### src/rtl/fir_pkg.sv
// Shared constants for the FIR input driver and the FIR core:
// default widths, driver FSM state encoding and a counter-width helper.
package fir_pkg;

    localparam int TAP_SIZE_DEF       = 6;
    localparam int NBR_OF_TAPS_DEF    = 10;
    localparam int X_N_SIZE_DEF       = 8;
    localparam int Y_N_SIZE_DEF       = 14;
    localparam int SETUP_CYCLES_DEF   = 4;
    localparam int RESULT_LATENCY_DEF = 2;

    // Driver FSM state encoding
    localparam logic [2:0] ST_STARTUP = 3'd0;
    localparam logic [2:0] ST_IDLE    = 3'd1;
    localparam logic [2:0] ST_COEFF   = 3'd2;
    localparam logic [2:0] ST_GAP     = 3'd3;
    localparam logic [2:0] ST_STREAM  = 3'd4;

    // Bits needed to hold values 0..max_val (at least one bit)
    function automatic int cnt_width(input int max_val);
        return (max_val < 2) ? 1 : $clog2(max_val + 1);
    endfunction

endpackage

### src/rtl/fir_result_capture.sv
// Delays the FIR input strobe by RESULT_LATENCY cycles and captures the
// FIR output into a registered result port with a one-cycle valid strobe.
module fir_result_capture
    import fir_pkg::*;
#(
    parameter int RESULT_LATENCY = RESULT_LATENCY_DEF,
    parameter int Y_N_SIZE       = Y_N_SIZE_DEF
) (
    input  logic                       clk,
    input  logic                       reset,
    input  logic                       tvalid_i,
    input  logic signed [Y_N_SIZE-1:0] y_n_i,
    output logic signed [Y_N_SIZE-1:0] res_data_o,
    output logic                       res_valid_o
);

    logic [RESULT_LATENCY-1:0]  vld_pipe_q;
    logic signed [Y_N_SIZE-1:0] res_data_q;
    logic                       res_valid_q;

    // Valid delay line; its last stage marks the cycle fir y_n holds a result
    always_ff @(posedge clk) begin
        if (reset) begin
            vld_pipe_q  <= '0;
            res_data_q  <= '0;
            res_valid_q <= 1'b0;
        end else begin
            vld_pipe_q[0] <= tvalid_i;
            for (int i = 1; i < RESULT_LATENCY; i++) begin
                vld_pipe_q[i] <= vld_pipe_q[i-1];
            end
            res_valid_q <= vld_pipe_q[RESULT_LATENCY-1];
            if (vld_pipe_q[RESULT_LATENCY-1]) begin
                res_data_q <= y_n_i;
            end
        end
    end

    assign res_data_o  = res_data_q;
    assign res_valid_o = res_valid_q;

endmodule

### src/rtl/fir_stream_driver.sv
// Upstream driver for the FIR core: turns a tagged ready/valid beat stream
// into registered x_n / set_coeffs / tvalid pin activity with a one-cycle
// gap on every coefficient<->sample mode change, tracks coefficient loading
// and captures the FIR result.
module fir_stream_driver
    import fir_pkg::*;
#(
    parameter int TAP_SIZE       = TAP_SIZE_DEF,
    parameter int NBR_OF_TAPS    = NBR_OF_TAPS_DEF,
    parameter int X_N_SIZE       = X_N_SIZE_DEF,
    parameter int Y_N_SIZE       = Y_N_SIZE_DEF,
    parameter int SETUP_CYCLES   = SETUP_CYCLES_DEF,
    parameter int RESULT_LATENCY = RESULT_LATENCY_DEF
) (
    input  logic                       clk,
    input  logic                       reset,
    input  logic [X_N_SIZE-1:0]        up_data,
    input  logic                       up_is_coeff,
    input  logic                       up_valid,
    output logic                       up_ready,
    output logic [X_N_SIZE-1:0]        fir_x_n,
    output logic                       fir_set_coeffs,
    output logic                       fir_tvalid,
    input  logic signed [Y_N_SIZE-1:0] fir_y_n,
    output logic signed [Y_N_SIZE-1:0] res_data,
    output logic                       res_valid,
    output logic                       coeffs_loaded,
    output logic                       sample_err
);

    localparam int SU_W  = cnt_width(SETUP_CYCLES - 1);
    localparam int CNT_W = cnt_width(NBR_OF_TAPS);
    localparam logic [SU_W-1:0]  SU_LAST  = SU_W'(SETUP_CYCLES - 1);
    localparam logic [CNT_W-1:0] CNT_FULL = CNT_W'(NBR_OF_TAPS);
    localparam logic [CNT_W-1:0] CNT_ONE  = CNT_W'(1);

    // Parameter sanity: the FIR only looks at the low TAP_SIZE bits of the bus
    if (TAP_SIZE < 1 || TAP_SIZE > X_N_SIZE) begin : g_bad_tap_size
        $error("TAP_SIZE must lie within 1..X_N_SIZE");
    end
    if (RESULT_LATENCY < 1 || RESULT_LATENCY > 7) begin : g_bad_latency
        $error("RESULT_LATENCY must lie within 1..7");
    end

    logic [2:0]          state_q, state_d;
    logic [SU_W-1:0]     su_cnt_q, su_cnt_d;
    logic [CNT_W-1:0]    coef_cnt_q, coef_cnt_d;
    logic [X_N_SIZE-1:0] x_n_q;
    logic                set_q;
    logic                tvalid_q;
    logic                err_q;
    logic                mode_clash;
    logic                ready;
    logic                accept;
    logic                loaded;

    assign loaded = (coef_cnt_q == CNT_FULL);
    assign accept = up_valid & ready;

    // Ready depends only on state and the offered tag; a tag opposite to the
    // current mode is refused so the FSM can insert the gap cycle
    always_comb begin
        mode_clash = 1'b0;
        ready      = 1'b0;
        case (state_q)
            ST_IDLE: ready = 1'b1;
            ST_COEFF: begin
                mode_clash = ~up_is_coeff;
                ready      = up_is_coeff;
            end
            ST_STREAM: begin
                mode_clash = up_is_coeff;
                ready      = ~up_is_coeff;
            end
            default: ;
        endcase
    end

    // Mode FSM: startup wait, idle, coefficient/stream modes and the gap
    always_comb begin
        state_d  = state_q;
        su_cnt_d = su_cnt_q;
        case (state_q)
            ST_STARTUP: begin
                if (su_cnt_q == SU_LAST) begin
                    state_d = ST_IDLE;
                end else begin
                    su_cnt_d = su_cnt_q + 1'b1;
                end
            end
            ST_IDLE: begin
                if (accept) begin
                    state_d = up_is_coeff ? ST_COEFF : ST_STREAM;
                end
            end
            ST_COEFF, ST_STREAM: begin
                if (!up_valid) begin
                    state_d = ST_IDLE;
                end else if (mode_clash) begin
                    state_d = ST_GAP;
                end
            end
            ST_GAP:  state_d = ST_IDLE;
            default: state_d = ST_STARTUP;
        endcase
    end

    // Coefficient count: saturates at a full load, a new load restarts at 1
    always_comb begin
        coef_cnt_d = coef_cnt_q;
        if (accept && up_is_coeff) begin
            coef_cnt_d = loaded ? CNT_ONE : (coef_cnt_q + 1'b1);
        end
    end

    // State, counters, registered FIR pins and the sticky sample error
    always_ff @(posedge clk) begin
        if (reset) begin
            state_q    <= ST_STARTUP;
            su_cnt_q   <= '0;
            coef_cnt_q <= '0;
            x_n_q      <= '0;
            set_q      <= 1'b0;
            tvalid_q   <= 1'b0;
            err_q      <= 1'b0;
        end else begin
            state_q    <= state_d;
            su_cnt_q   <= su_cnt_d;
            coef_cnt_q <= coef_cnt_d;
            if (accept) begin
                x_n_q <= up_data;
            end
            set_q    <= accept & up_is_coeff;
            tvalid_q <= accept & ~up_is_coeff;
            err_q    <= err_q | (accept & ~up_is_coeff & ~loaded);
        end
    end

    fir_result_capture #(
        .RESULT_LATENCY (RESULT_LATENCY),
        .Y_N_SIZE       (Y_N_SIZE)
    ) u_capture (
        .clk         (clk),
        .reset       (reset),
        .tvalid_i    (tvalid_q),
        .y_n_i       (fir_y_n),
        .res_data_o  (res_data),
        .res_valid_o (res_valid)
    );

    assign up_ready       = ready;
    assign fir_x_n        = x_n_q;
    assign fir_set_coeffs = set_q;
    assign fir_tvalid     = tvalid_q;
    assign coeffs_loaded  = loaded;
    assign sample_err     = err_q;

endmodule
### config.mk
export PLATFORM = asap7
export DESIGN_NAME = fir_stream_driver
export DESIGN_NICKNAME = d
export VERILOG_FILES = /design/src/rtl/fir_pkg.sv /design/src/rtl/fir_result_capture.sv /design/src/rtl/fir_stream_driver.sv
export SDC_FILE = /design/constraint.sdc
export NUM_CORES = 1
export LEC_CHECK = 0
export BUFFER_PORTS_ARGS = -buffer_cell BUFx2_ASAP7_75t_R
export CAP_MARGIN = 25
export CORE_UTILIZATION = 32
export CORNER = TC
export DETAILED_ROUTE_END_ITERATION = 8
export SYNTH_ARGS = -nofsm -noshare
export SYNTH_HDL_FRONTEND = slang
export SYNTH_SLANG_ARGS = --single-unit
### constraint.sdc
# times in ps, capacitances in fF
create_clock -name clk -period 240 [get_ports clk]
set_input_delay 24 -clock clk [delete_from_list [all_inputs] [get_ports clk]]
set_output_delay 24 -clock clk [all_outputs]
set_load 2 [all_outputs]
# After elaboration in Yosys (flattened, before gate mapping)
# Index checks and enable logic that the tools add are counted.
dict set report op_classes {
  n_reduce_logical 5
  n_div 0
  eq_ne 9
  addsub 2
  magnitude_cmp 0
  mul 0
  n_mux 9
  n_bitwise 8
  n_shift 0
}
# cell count
set ops {}
lappend ops {{3-bit 2-to-1 mux} 5}
lappend ops {{3-bit case mux with 4 select lines} 1}
lappend ops {{3-bit by 2-bit equality test with 1-bit output, second input constant} 2}
lappend ops {{4-bit by 1-bit adder with 4-bit output, second input constant} 1}
lappend ops {{1-bit bitwise AND} 4}
lappend ops {{4-bit equality test, second input constant} 1}
lappend ops {{4-bit 2-to-1 mux} 1}
lappend ops {{2-bit inequality test, second input constant} 2}
lappend ops {{3-bit by 1-bit equality test with 1-bit output, second input constant} 1}
lappend ops {{3-bit equality test, second input constant} 1}
lappend ops {{3-bit zero test} 1}
lappend ops {{3-bit inequality test, second input constant} 1}
lappend ops {{1-bit inverter} 3}
lappend ops {{1-bit case mux with 3 select lines} 1}
lappend ops {{3-bit AND reduction} 1}
lappend ops {{2-bit by 1-bit adder with 2-bit output, second input constant} 1}
lappend ops {{2-bit equality test, second input constant} 1}
lappend ops {{1-bit case mux with 2 select lines} 1}
lappend ops {{2-bit AND reduction} 1}
lappend ops {{2-bit OR reduction} 1}
lappend ops {{1-bit logical AND} 1}
lappend ops {{1-bit bitwise OR} 1}
dict set report totals {
  in_bits 26
  mem_bits_ro 0
  elab_cells 43
  mem_bits_rw 0
  out_inout_bits 28
  mem_count 0
  latchBits 0
  ff_bits 37
}

# Logic depth before layout (Yosys ltp)
# Gate-level depths: netlist (run 1).
dict set report logic_depth {
  depth_word 6
  depth_mapped 7
}

# By module
# A second synthesis (run 1) with hierarchy kept.
dict set report hier_totals {
  hier_cells 188
  area_unflattened_um2 25.150
}
# mod area_per_inst_um2 seq_area_each_um2 n_inst cells_per_inst
set modules_own_cells {}
lappend modules_own_cells {fir_stream_driver 15.601 5.832 1 120}
lappend modules_own_cells {fir_result_capture 9.550 4.957 1 68}

# Worst setup path before layout (run 1)
# Ideal clock, no wire load.
dict set report synth_timing {
  path_type {flip-flop to flip-flop}
  from {reg state_q[0]}
  to {reg coef_cnt_q[3]}
  t_required_ps 218.4
  stages_incl_launch_ff 7
  setup_time_ps 21.6
  setup_slack_ps 10.3
  arrival_time_ps 208.1
  cell_sequence {DFFHQNx1 > BUFx6f > XNOR2x1 > OR4x1 > OR3x1 > AO21x1 > AOI21x1}
}
dict set report synth_via {
  elab_chain_cells 4
  word_cells_on_any_way 6
  classes_between {eq/ne: 3; mux: 1; bitwise: 1; reduce/logical: 1}
}
# element line_no
set synth_rtl {}
lappend synth_rtl {{from (decl)} fir_stream_driver.sv:45} ;# logic [2:0] state_q, state_d;
lappend synth_rtl {{from (signal assigned)} fir_stream_driver.sv:127} ;# state_q <= state_d;
lappend synth_rtl {{3-bit equality test (tied with other cells)} fir_stream_driver.sv:65} ;# case (state_q)
lappend synth_rtl {{1-bit case mux with 3 select lines (*)} fir_stream_driver.sv:65}
lappend synth_rtl {{1-bit bitwise AND (*)} fir_stream_driver.sv:58} ;# assign accept = up_valid & ready;
lappend synth_rtl {{1-bit logical AND (*)} fir_stream_driver.sv:111} ;# if (accept && up_is_coeff) begin
lappend synth_rtl {{to (signal assigned)} fir_stream_driver.sv:129} ;# coef_cnt_q <= coef_cnt_d;
lappend synth_rtl {{to (decl)} fir_stream_driver.sv:47} ;# logic [CNT_W-1:0] coef_cnt_q, coef_cnt_d;
# Every way passes the cells marked *; elsewhere a longest branch is shown, timed or not.
# A chain may end at the register's enable or synchronous reset.

# Worst setup path in the final report (run 1)
dict set report layout_timing {
  from {reg state_q[0]}
  to {out up_ready}
}
dict set report layout_via {
  elab_chain_cells 2
  word_cells_on_any_way 4
  classes_between {eq/ne: 3; mux: 1}
}
# element line_no
set layout_rtl {}
lappend layout_rtl {{3-bit equality test (tied with other cells)} fir_stream_driver.sv:65}
lappend layout_rtl {{1-bit case mux with 3 select lines (*)} fir_stream_driver.sv:65}
lappend layout_rtl {{to (decl)} fir_stream_driver.sv:20} ;# output logic up_ready,
# Marked as above.

==> results of run 1 <==
## per-stage QoR
step | std cells | utilization [%] | hold slack (ps) | area, um2
5_1_grt | 343 | 44.60 | 3.909 | 33.71
6_report | 343 | 44.60 | 5.977 | 33.71
3_3_place_gp | 300 | 39.89 | 49.16 | 30.15
4_1_cts | 338 | 43.85 | 6.710 | 33.14
2_1_floorplan | 188 | - | 36.97 | 24.86
3_5_place_dp | 300 | 39.89 | 49.61 | 30.15
## where the power goes
part | total, mW | switching [mW] | leakage (nW) | internal, mW
logic | 0.136 | 0.0681 | 23.4 | 0.0676
clock network | 0.0959 | 0.0681 | 0.648 | 0.0278
registers | 0.223 | 0.0126 | 8.19 | 0.210
total | 0.454 | 0.149 | 32.3 | 0.306
## worst max-delay path, stage by stage (launching register included)
cell      delay, ps
DFFHQNx1         72
BUFx3            28
NAND2x1           8
AO21x2           28
NAND2x2          14
BUFx6f           19
## worst max path at each step
stage	slack [ps]	endpoint	start	cells after the start
floorplan	10	coef_cnt_q[3]	state_q[0]	6
global placement	11	coef_cnt_q[0]	state_q[0]	5
detailed placement	9	coef_cnt_q[0]	state_q[0]	5
CTS	-6	up_ready	state_q[0]	5
global route	-15	up_ready	state_q[0]	5
finish	-8	up_ready	state_q[0]	5
## kinds of logic after synthesis
logic type	Yosys count
compound gates	44
xor+xnor	3
buf+inv	48
flops	37
simple gates	56
## placed cells by master (no fill, tap or decap), drive strengths merged
cell type and instances:
AND2 3, AND3 2, AND4 1, AND5 1, AO21 6, AO32 1
AOI21 4, AOI211 2, AOI221 8, BUF 102, DFFHQN 37, INV 37
NAND2 23, NOR2 14, OA21 2, OA211 14, OAI21 6, OAI22 1
OR2 2, OR3 5, OR4 5, XNOR2 3
## Yosys cell counts (all sizes together), types with 2 or more instances
library cell / number
OAI21: 6
XNOR2: 3
BUF: 14
OR2: 2
NAND2: 23
AND3: 2
INV: 34
OR4: 5
NOR2: 14
AO21: 6
AOI21: 4
AOI221: 8
OA21: 2
AND2: 3
DFFHQN: 37
OR3: 5
OA211: 14
AOI211: 2
## timing repair
action / CTS / global route
hold buffers: 22 / 0
endpoints found under the setup margin: 2 / 13
pin swaps: 6 / 4
setup buffers: 8 / 5
resized for setup: 4 / 3
hold endpoints to repair: 22 / 0
## final cells by class
type | count | area [um2]
Multi-Input combinational cell | 103 | 11.43
Tap cell | 64 | 1.866
Clock inverter | 3 | 0.2624
Fill cell | 361 | 41.87
Clock buffer | 5 | 0.3645
Inverter | 34 | 1.516
Timing Repair Buffer | 97 | 7.465
Sequential cell | 37 | 10.80
## state kept, by name, indices dropped and copies added, names as in the netlist
register               count
u_capture.res_valid_o      1
u_capture.res_data_o      14
fir_tvalid                 1
sample_err                 1
fir_set_coeffs             1
u_capture.vld_pipe_q       2
su_cnt_q                   2
state_q                    3
fir_x_n                    8
coef_cnt_q                 4
## routing by layer
layer	GRT usage, %	part of all wire (%)	vias to the layer above
M1	-	-	794
M2	11.15	40	971
M3	9.283	43	123
M4	2.888	14	16
M5	1.148	2.5	0
M6	0	0	0
M7	0	0	-
==> impl_metrics.tcl, run 1 <==
set metrics [dict create \
    status "complete, but fails checks" \
    violations "setup timing" \
    drive_gt1_share_pct 48.39 \
    portBuffers 53 \
    hold_violations 0 \
    cp-start-kind "flip-flop" \
    worst_setup_path_end_kind "output port" \
    synth-seq-area-share_pct 43.40 \
    start_util_pct 32.89 \
    hp-start "up_valid" \
    hold_path_end "state_q[1]" \
    setup_viol 1 \
    vias 1904 \
    synth_area_leaders "DFFHQNx1 (43%), NAND2x1 (7.7%), AOI221x1 (6.6%), OA211x2 (6.6%), INVx1 (5.8%)" \
    drt_iter0_markers 44 \
    leakagePower_nw 32.27 \
    drv_slew 0 \
    wl_m3_um 204 \
    grt_max_degree 29 \
    hp-class "in2reg" \
    num_antenna_cells 0 \
    ant_nets 0 \
    synth_comb_area_leader "compound AO/OA/AOI/OAI gates" \
    avgSynthCellArea_um2 0.1322 \
    synth_top_area_share_pct 43.40 \
    wl_m4_um 66 \
    die_area_um2 116.9 \
    syn-instance-count 188 \
    ios 54 \
    hpwl_um 323 \
    cts.clk_slew.worst_paths_ps 38 \
    rsz0062_at_grt "true" \
    routed_wl_um 474 \
    root_buffer "BUFx2" \
    grt_overflow_total 0 \
    worstPathMaxFanout 4 \
    ys_warn_count 1 \
    rrSetupSlack_ps 0.7 \
    vdd.ir_drop.worst_v 0.003976 \
    grt_pass1_vias 1727 \
    die_w_um 10.81 \
    tightest_slew_ps 108.1 \
    post-route-min-period_ps 247.9 \
    slew_headroom_pct 66.21 \
    htreeDepth 2 \
    syn_nets 214 \
    ys_types 28 \
    r2r-start "state_q[0]" \
    crit_type "reg2out" \
    worstPathRequired_ps 216 \
    clock_skew_ps 5.684 \
    synth_xor_area_share_pct 1.994 \
    pre_cts_ws_ps 9.086 \
    cts.path.max_buffers 2 \
    synth_compound_area_share_pct 23.23 \
    cts_sinks 37 \
    worst_slack_ps -7.913 \
    cts_tree "built" \
    wl_per_cell_um 1.382 \
    post-route-period-util_pct 103.3 \
    synth-main-ff-cell "DFFHQNx1" \
    grt_pass1_wl_um 753 \
    drt_first_pass_iters 2 \
    tns_ps -7.913 \
    drt-m2-wl_um 190 \
    synth_simple_gate_area_share_pct 20.41 \
    hold_depth 4 \
    async_flop_share_pct 0 \
    coreArea_um2 75.58 \
    max_freq_ghz 4.034 \
    reg2regPathDepth 6 \
    p_total_mw 0.4545 \
    cts_buffers 5 \
    die_h_um 10.81 \
    final_net_count 304 \
    netlist_area_um2 24.86 \
    vias_per_cell 5.551 \
    synthAdderAreaFrac_pct 0 \
    maxCapViolations 0 \
    p_per_area_nw_per_um2 13480 \
    drc 0 \
    gp_congestion 0.5048 \
    synth_top_area_cell "DFFHQNx1" \
    ys_ff_latch 37 \
    worstReg2RegEnd "coef_cnt_q[3]" \
    clk_latency_ps 55 \
    area_growth_pct 35.60 \
    worstPathArrival_ps 224 \
    num_rows 32 \
    grtUsageTotal_pct 4.995 \
]
Power figures use the tool's default switching activity.
==> inputs of run 2 (changes only) <==
--- a/config.mk
+++ b/config.mk
@@ -12,4 +12,6 @@
 export DETAILED_ROUTE_END_ITERATION = 8
 export SYNTH_ARGS = -nofsm -noshare
 export SYNTH_HDL_FRONTEND = slang
+export SYNTH_HIERARCHICAL = 1
+export SYNTH_MINIMUM_KEEP_SIZE = 0
 export SYNTH_SLANG_ARGS = --single-unit
==> run 2 against run 1 <==
The run still ends with setup timing unresolved; clock-buffer cell count is 1 higher; sequential cell count stayed put; synthesized cell count stayed put; final cell count is 0.58% lower; register-to-register slack hardly changed; non-clock buffer count is 6 lower; global-route usage hardly changed; maximum frequency is 0.85% lower; total power is 1.6% higher; hold slack better by 2.0 ps; via count is 3.6% lower; synthesized area is 1.2% higher; largest power group unchanged.
==> impl_metrics.tcl, run 2 <==
set metrics [dict create \
    status "complete, but fails checks" \
    violations "setup timing" \
    grt_pass1_wl_um 779 \
    hp-class "in2reg" \
    drt_iter0_markers 90 \
    hp-start "reset" \
    die_w_um 10.87 \
    slew_headroom_pct 76.89 \
    routed_wl_um 463 \
    async_flop_share_pct 0 \
    grt_pass1_vias 1773 \
    hold_violations 0 \
    drt_first_pass_iters 2 \
    vias_per_cell 5.381 \
    rrSetupSlack_ps 0.7 \
    drc 0 \
    rsz0062_at_grt "true" \
    worst_slack_ps -10.03 \
    m4_usage_pct 1.772 \
    fillers 391 \
    syn-instance-count 188 \
    portBuffers 53 \
    root_buffer "BUFx2" \
    p_per_area_nw_per_um2 13890 \
    grtUsagem3_pct 8.462 \
    cts.path.max_buffers 2 \
    netlist_area_um2 25.15 \
    reg2regPathDepth 6 \
    maxCapViolations 0 \
    ys_types 30 \
    crit_path_end "up_ready" \
    ys_ff_latch 37 \
    worstReg2RegEnd "coef_cnt_q[3]" \
    seq_area_um2 10.82 \
    vdd.ir_drop.worst_v 0.003146 \
    synth-seq-area-share_pct 42.90 \
    ant_nets 0 \
    multi_input_area_um2 11.11 \
    syn_nets 214 \
    clock_skew_ps 5.648 \
    post-route-period-util_pct 104.2 \
    synth_top_area_share_pct 42.90 \
    max_freq_ghz 3.999 \
    dp.cells 302 \
    cts_buffers 5 \
    coreArea_um2 76.05 \
    m2_usage_pct 11.91 \
    cts_sinks 37 \
    grtUsageTotal_pct 4.965 \
    cts.clk_slew.worst_paths_ps 36 \
    tightest_slew_ps 73.94 \
    drive_gt1_share_pct 49.82 \
    tns_ps -10.03 \
    final_net_count 302 \
    cp-start-kind "flip-flop" \
    vias 1835 \
    die_h_um 10.87 \
    worstPathMaxFanout 4 \
    fin_cells 341 \
    setup_viol 1 \
    grt_max_degree 25 \
    ios 54 \
    leakagePower_nw 31.64 \
    worstPathArrival_ps 226 \
    synth_area_leaders "DFFHQNx1 (43%), OA211x2 (7.0%), NAND2x1 (6.6%), AOI221x1 (6.5%), INVx1 (6.4%)" \
    area_growth_pct 32.23 \
    layout_common_cells "BUFx2 (81), INVx1 (36), DFFHQNx1 (35), NAND2x1 (18), OA211x2 (15)" \
    crit_type "reg2out" \
    post-route-min-period_ps 250.0 \
    htreeDepth 2 \
    die_area_um2 118.0 \
    synth-main-ff-cell "DFFHQNx1" \
    wl_per_cell_um 1.358 \
    largest_register_ffs 14 \
    num_rows 32 \
    final_common_cell "BUFx2" \
    clk_latency_ps 54 \
    worstPathRequired_ps 216 \
    worst_setup_path_end_kind "output port" \
    grt_overflow_total 0 \
    startpoint "state_q[1]" \
    synth_top_area_cell "DFFHQNx1" \
    final_util_pct 43.73 \
    hpwl_um 344 \
    gp_congestion 0.4859 \
    drv_slew 0 \
    r2r-start "state_q[1]" \
    cts_tree "built" \
    num_antenna_cells 0 \
    ys_warn_count 33 \
    start_util_pct 33.07 \
    synthTopCellsByCount "DFFHQNx1 (37), INVx1 (37), NAND2x1 (19)" \
    gr-max-usage-layer "M2" \
    avgSynthCellArea_um2 0.1338 \
]
[run 2: cell types whose count changed after synthesis, moves of 2 or more]
cell / previous run / this run
AND2x2: 3 / 7
AO21x1: 6 / 4
AND4x1: 1 / 3
AOI21x1: 4 / 2
AND3x1: 2 / 6
NAND2x1: 22 / 19
INVx1: 33 / 37
BUFx12f: 0 / 2
OR4x1: 5 / 3
NOR2x1: 14 / 11
BUFx6f: 2 / 5
BUFx2: 10 / 2
[run 2: critical path, stage by stage (launching register included)]
cell,delay [ps]
DFFHQNx2,74
BUFx3,28
NAND2x1,13
AO21x2,26
NAND2x2,10
BUFx3,20
[run 2: cell families (layout without fill, tap and decap cells)]
| family | count (synthesis) | count (layout) | share of synthesized area (%) |
|---|---|---|---|
| simple gates | 57 | 57 | 20.52 |
| compound gates | 41 | 41 | 21.45 |
| xor+xnor | 3 | 3 | 1.971 |
| buf+inv | 50 | 139 | 13.16 |
| flops | 37 | 37 | 42.90 |
[run 2: metrics by stage]
step	total power, mW	hold slack (ps)	setup slack [ps]	area [um2]
2_1_floorplan	0.3256	19.50	18.53	25.15
3_3_place_gp	0.3527	49.35	2.446	30.06
3_5_place_dp	0.3528	49.63	-1.814	30.06
4_1_cts	0.4635	7.372	-9.465	32.99
5_1_grt	0.4775	5.409	-18.19	33.26
6_report	0.4619	7.992	-10.03	33.26
[run 2: area by class of cell]
class                      instances  share of cell area (%)
clock buffer                       6                   1.710
clock inverter                     2                  0.4384
inverter                          40                   5.524
multi-input combinational        101                   33.41
sequential                        37                   32.53
tap                               64                   5.612
timing repair buffer              91                   20.78
[run 2: layer usage]
metal	vias up	wire [um]
M7	-	0
M6	0	0
M5	0	25
M4	29	29
M3	84	203
M2	936	205
M1	786	-
[run 2: worst min-delay path by stage]
stage	cells after the start	endpoint	slack (ps)
5_1_grt	3	state_q[2]	5
2_1_floorplan	1	u_capture/res_valid_o	19
3_3_place_gp	1	u_capture/vld_pipe_q[1]	49
6_report	3	coef_cnt_q[3]	8
4_1_cts	3	state_q[2]	7
3_5_place_dp	1	u_capture/vld_pipe_q[1]	50
[run 2: report_power, final]
part / internal [mW] / switching [mW] / leakage [nW]
clock network: 0.0421 / 0.0638 / 0.801
registers: 0.219 / 0.0138 / 8.24
logic: 0.0604 / 0.0630 / 22.6
[run 2: timing repair]
action | 4_1_cts | 5_1_grt
setup endpoints to repair | 9 | 4
setup buffers | 4 | 3
endpoints found under the hold margin | 27 | 0
hold buffers | 24 | 0
resized for setup | 5 | 0
pin swaps | 3 | 7
==> inputs of run 3 (changes only) <==
--- a/config.mk
+++ b/config.mk
@@ -7,9 +7,10 @@
 export LEC_CHECK = 0
 export BUFFER_PORTS_ARGS = -buffer_cell BUFx2_ASAP7_75t_R
 export CAP_MARGIN = 25
-export CORE_UTILIZATION = 32
+export CORE_UTILIZATION = 50
 export CORNER = TC
 export DETAILED_ROUTE_END_ITERATION = 8
+export PLACE_DENSITY = 0.77
 export SYNTH_ARGS = -nofsm -noshare
 export SYNTH_HDL_FRONTEND = slang
 export SYNTH_HIERARCHICAL = 1
==> run 3 against run 2 <==
The run still ends with setup timing unresolved; clock power increased by 52%; sequential cell count is the same; critical path depth did not move; register-to-register slack got worse by 8 ps; sequential share of layout area fell by 0.40 points; largest power group unchanged; highest routed layer unchanged.
==> impl_metrics.tcl, run 3 (same netlist as run 2, synthesis figures left out) <==
set metrics [dict create \
    post-route-period-util_pct 105.2 \
    rsz0062_at_grt "true" \
    worstPathMaxFanout 4 \
    max_freq_ghz 3.962 \
    slowest_stage "DFFHQNx1" \
    gp_congestion 0.5014 \
    hp-class "in2reg" \
    cts_tree "built" \
    vias_per_cell 5.673 \
    start_util_pct 53.08 \
    clk_latency_ps 54 \
    worstPathRequired_ps 216 \
    wl_per_cell_um 1.461 \
    num_rows 25 \
    htreeDepth 2 \
    pre_cts_ws_ps 5.788 \
    layout_common_cells "BUFx2 (81), DFFHQNx1 (37), INVx1 (36), NAND2x1 (18), BUFx3 (17)" \
    cts_buffers 5 \
    dpl-instance-area_um2 29.74 \
    setup_viol 2 \
    routed_wl_um 482 \
    drt_iter0_markers 19 \
    final_cell_area_um2 33.58 \
    hpwl_um 330 \
    grt_max_degree 20 \
    coreArea_um2 47.39 \
    grt_overflow_total 0 \
    final_common_cell "BUFx2" \
    ios 54 \
    post-route-min-period_ps 252.4 \
    final_net_count 305 \
    gr-max-usage-layer "M3" \
    leakagePower_nw 33.03 \
    crit_chain "INVx4 > OR3x1 > AO21x2 > NAND2x2 > BUFx3" \
    cts.path.max_buffers 2 \
    drv_slew 0 \
    vias 1872 \
    clock_skew_ps 5.343 \
    maxCapViolations 0 \
    worst_setup_path_end_kind "output port" \
    status "complete, but fails checks" \
    grtUsagem3_pct 15.75 \
    holdWs_ps 6.747 \
    ant_nets 0 \
    drc 0 \
    m4_usage_pct 4.137 \
    grtUsageTotal_pct 7.782 \
    worst_slack_ps -12.39 \
    die_h_um 9.092 \
    worstPathArrival_ps 228 \
    slew_headroom_pct 76.19 \
    cts.clk_slew.worst_paths_ps 36 \
    root_buffer "BUFx2" \
    cpPeakStageDelay_ps 71 \
    vdd.ir_drop.worst_v 0.003734 \
    largest_register_ffs 14 \
    die_area_um2 82.66 \
    crit_type "reg2out" \
    drive_gt1_share_pct 49.64 \
    die_w_um 9.092 \
    cts_sinks 37 \
    grt_pass1_wl_um 789 \
    violations "setup timing" \
    area_growth_pct 33.50 \
    hold_violations 0 \
    drt_first_pass_iters 3 \
    num_antenna_cells 0 \
    p_per_area_nw_per_um2 15430 \
    grt_pass1_vias 1833 \
    portBuffers 53 \
    tightest_slew_ps 76.19 \
    m2_usage_pct 14.72 \
    cp-start-kind "flip-flop" \
]
==> run 3: area by class of cell <==
class,instances,area [um2]
clock buffer,8,1.210
fill,246,13.81
inverter,40,1.837
multi-input combinational,101,11.11
tap,50,1.458
timing repair buffer,94,7.173
sequential,37,10.79
==> run 3: what timing repair did <==
action / in CTS / in global routing
setup buffers: 6 / 3
pin swaps: 4 / 2
hold buffers: 24 / 0
setup endpoints to repair: 1 / 4
endpoints found under the hold margin: 27 / 0
resized for setup: 3 / 0
==> run 3: per-layer routing <==
metal	vias up	wire length [um]
M1	792	-
M2	966	171
M3	88	236
M4	26	54
M5	0	20
M6	0	0
M7	-	0
==> run 3: final timing paths <==
kind / startpoint / endpoint / slack [ps] / depth (start not counted)
worst min-delay path: up_valid / state_q[2] / 7 / 3
worst max register to register: state_q[1] / coef_cnt_q[3] / -7 / 7
worst max-delay path: state_q[0] / up_ready / -12 / 5
worst min register to register: u_capture/vld_pipe_q[0] / u_capture/vld_pipe_q[1] / 49 / 1
==> run 3: power by group <==
part / internal (mW) / switching [mW] / total [mW]
sequential: 0.219 / 0.0136 / 0.232
combinational: 0.0611 / 0.0641 / 0.125
clock: 0.0971 / 0.0635 / 0.161
total: 0.377 / 0.141 / 0.518
==> run 3: stage by stage <==
stage	instances	util (%)	total power [mW]	TNS, ps
after floorplan	188	-	0.3256	0
after global placement	289	62.77	0.3517	0
after detailed placement	289	62.77	0.3523	0
after CTS	327	70.31	0.5180	-19.00
after global routing	330	70.86	0.5326	-35.37
final	330	70.86	0.5181	-19.76
==> run 3: worst max-delay path: cells and delay by family (launching register included) <==
kind | cells | cell delay, ps
DFF | 1 | 71
AOI/OAI and AO/OA | 1 | 28
and+or+nand+nor | 2 | 41
buffers and inverters | 2 | 34
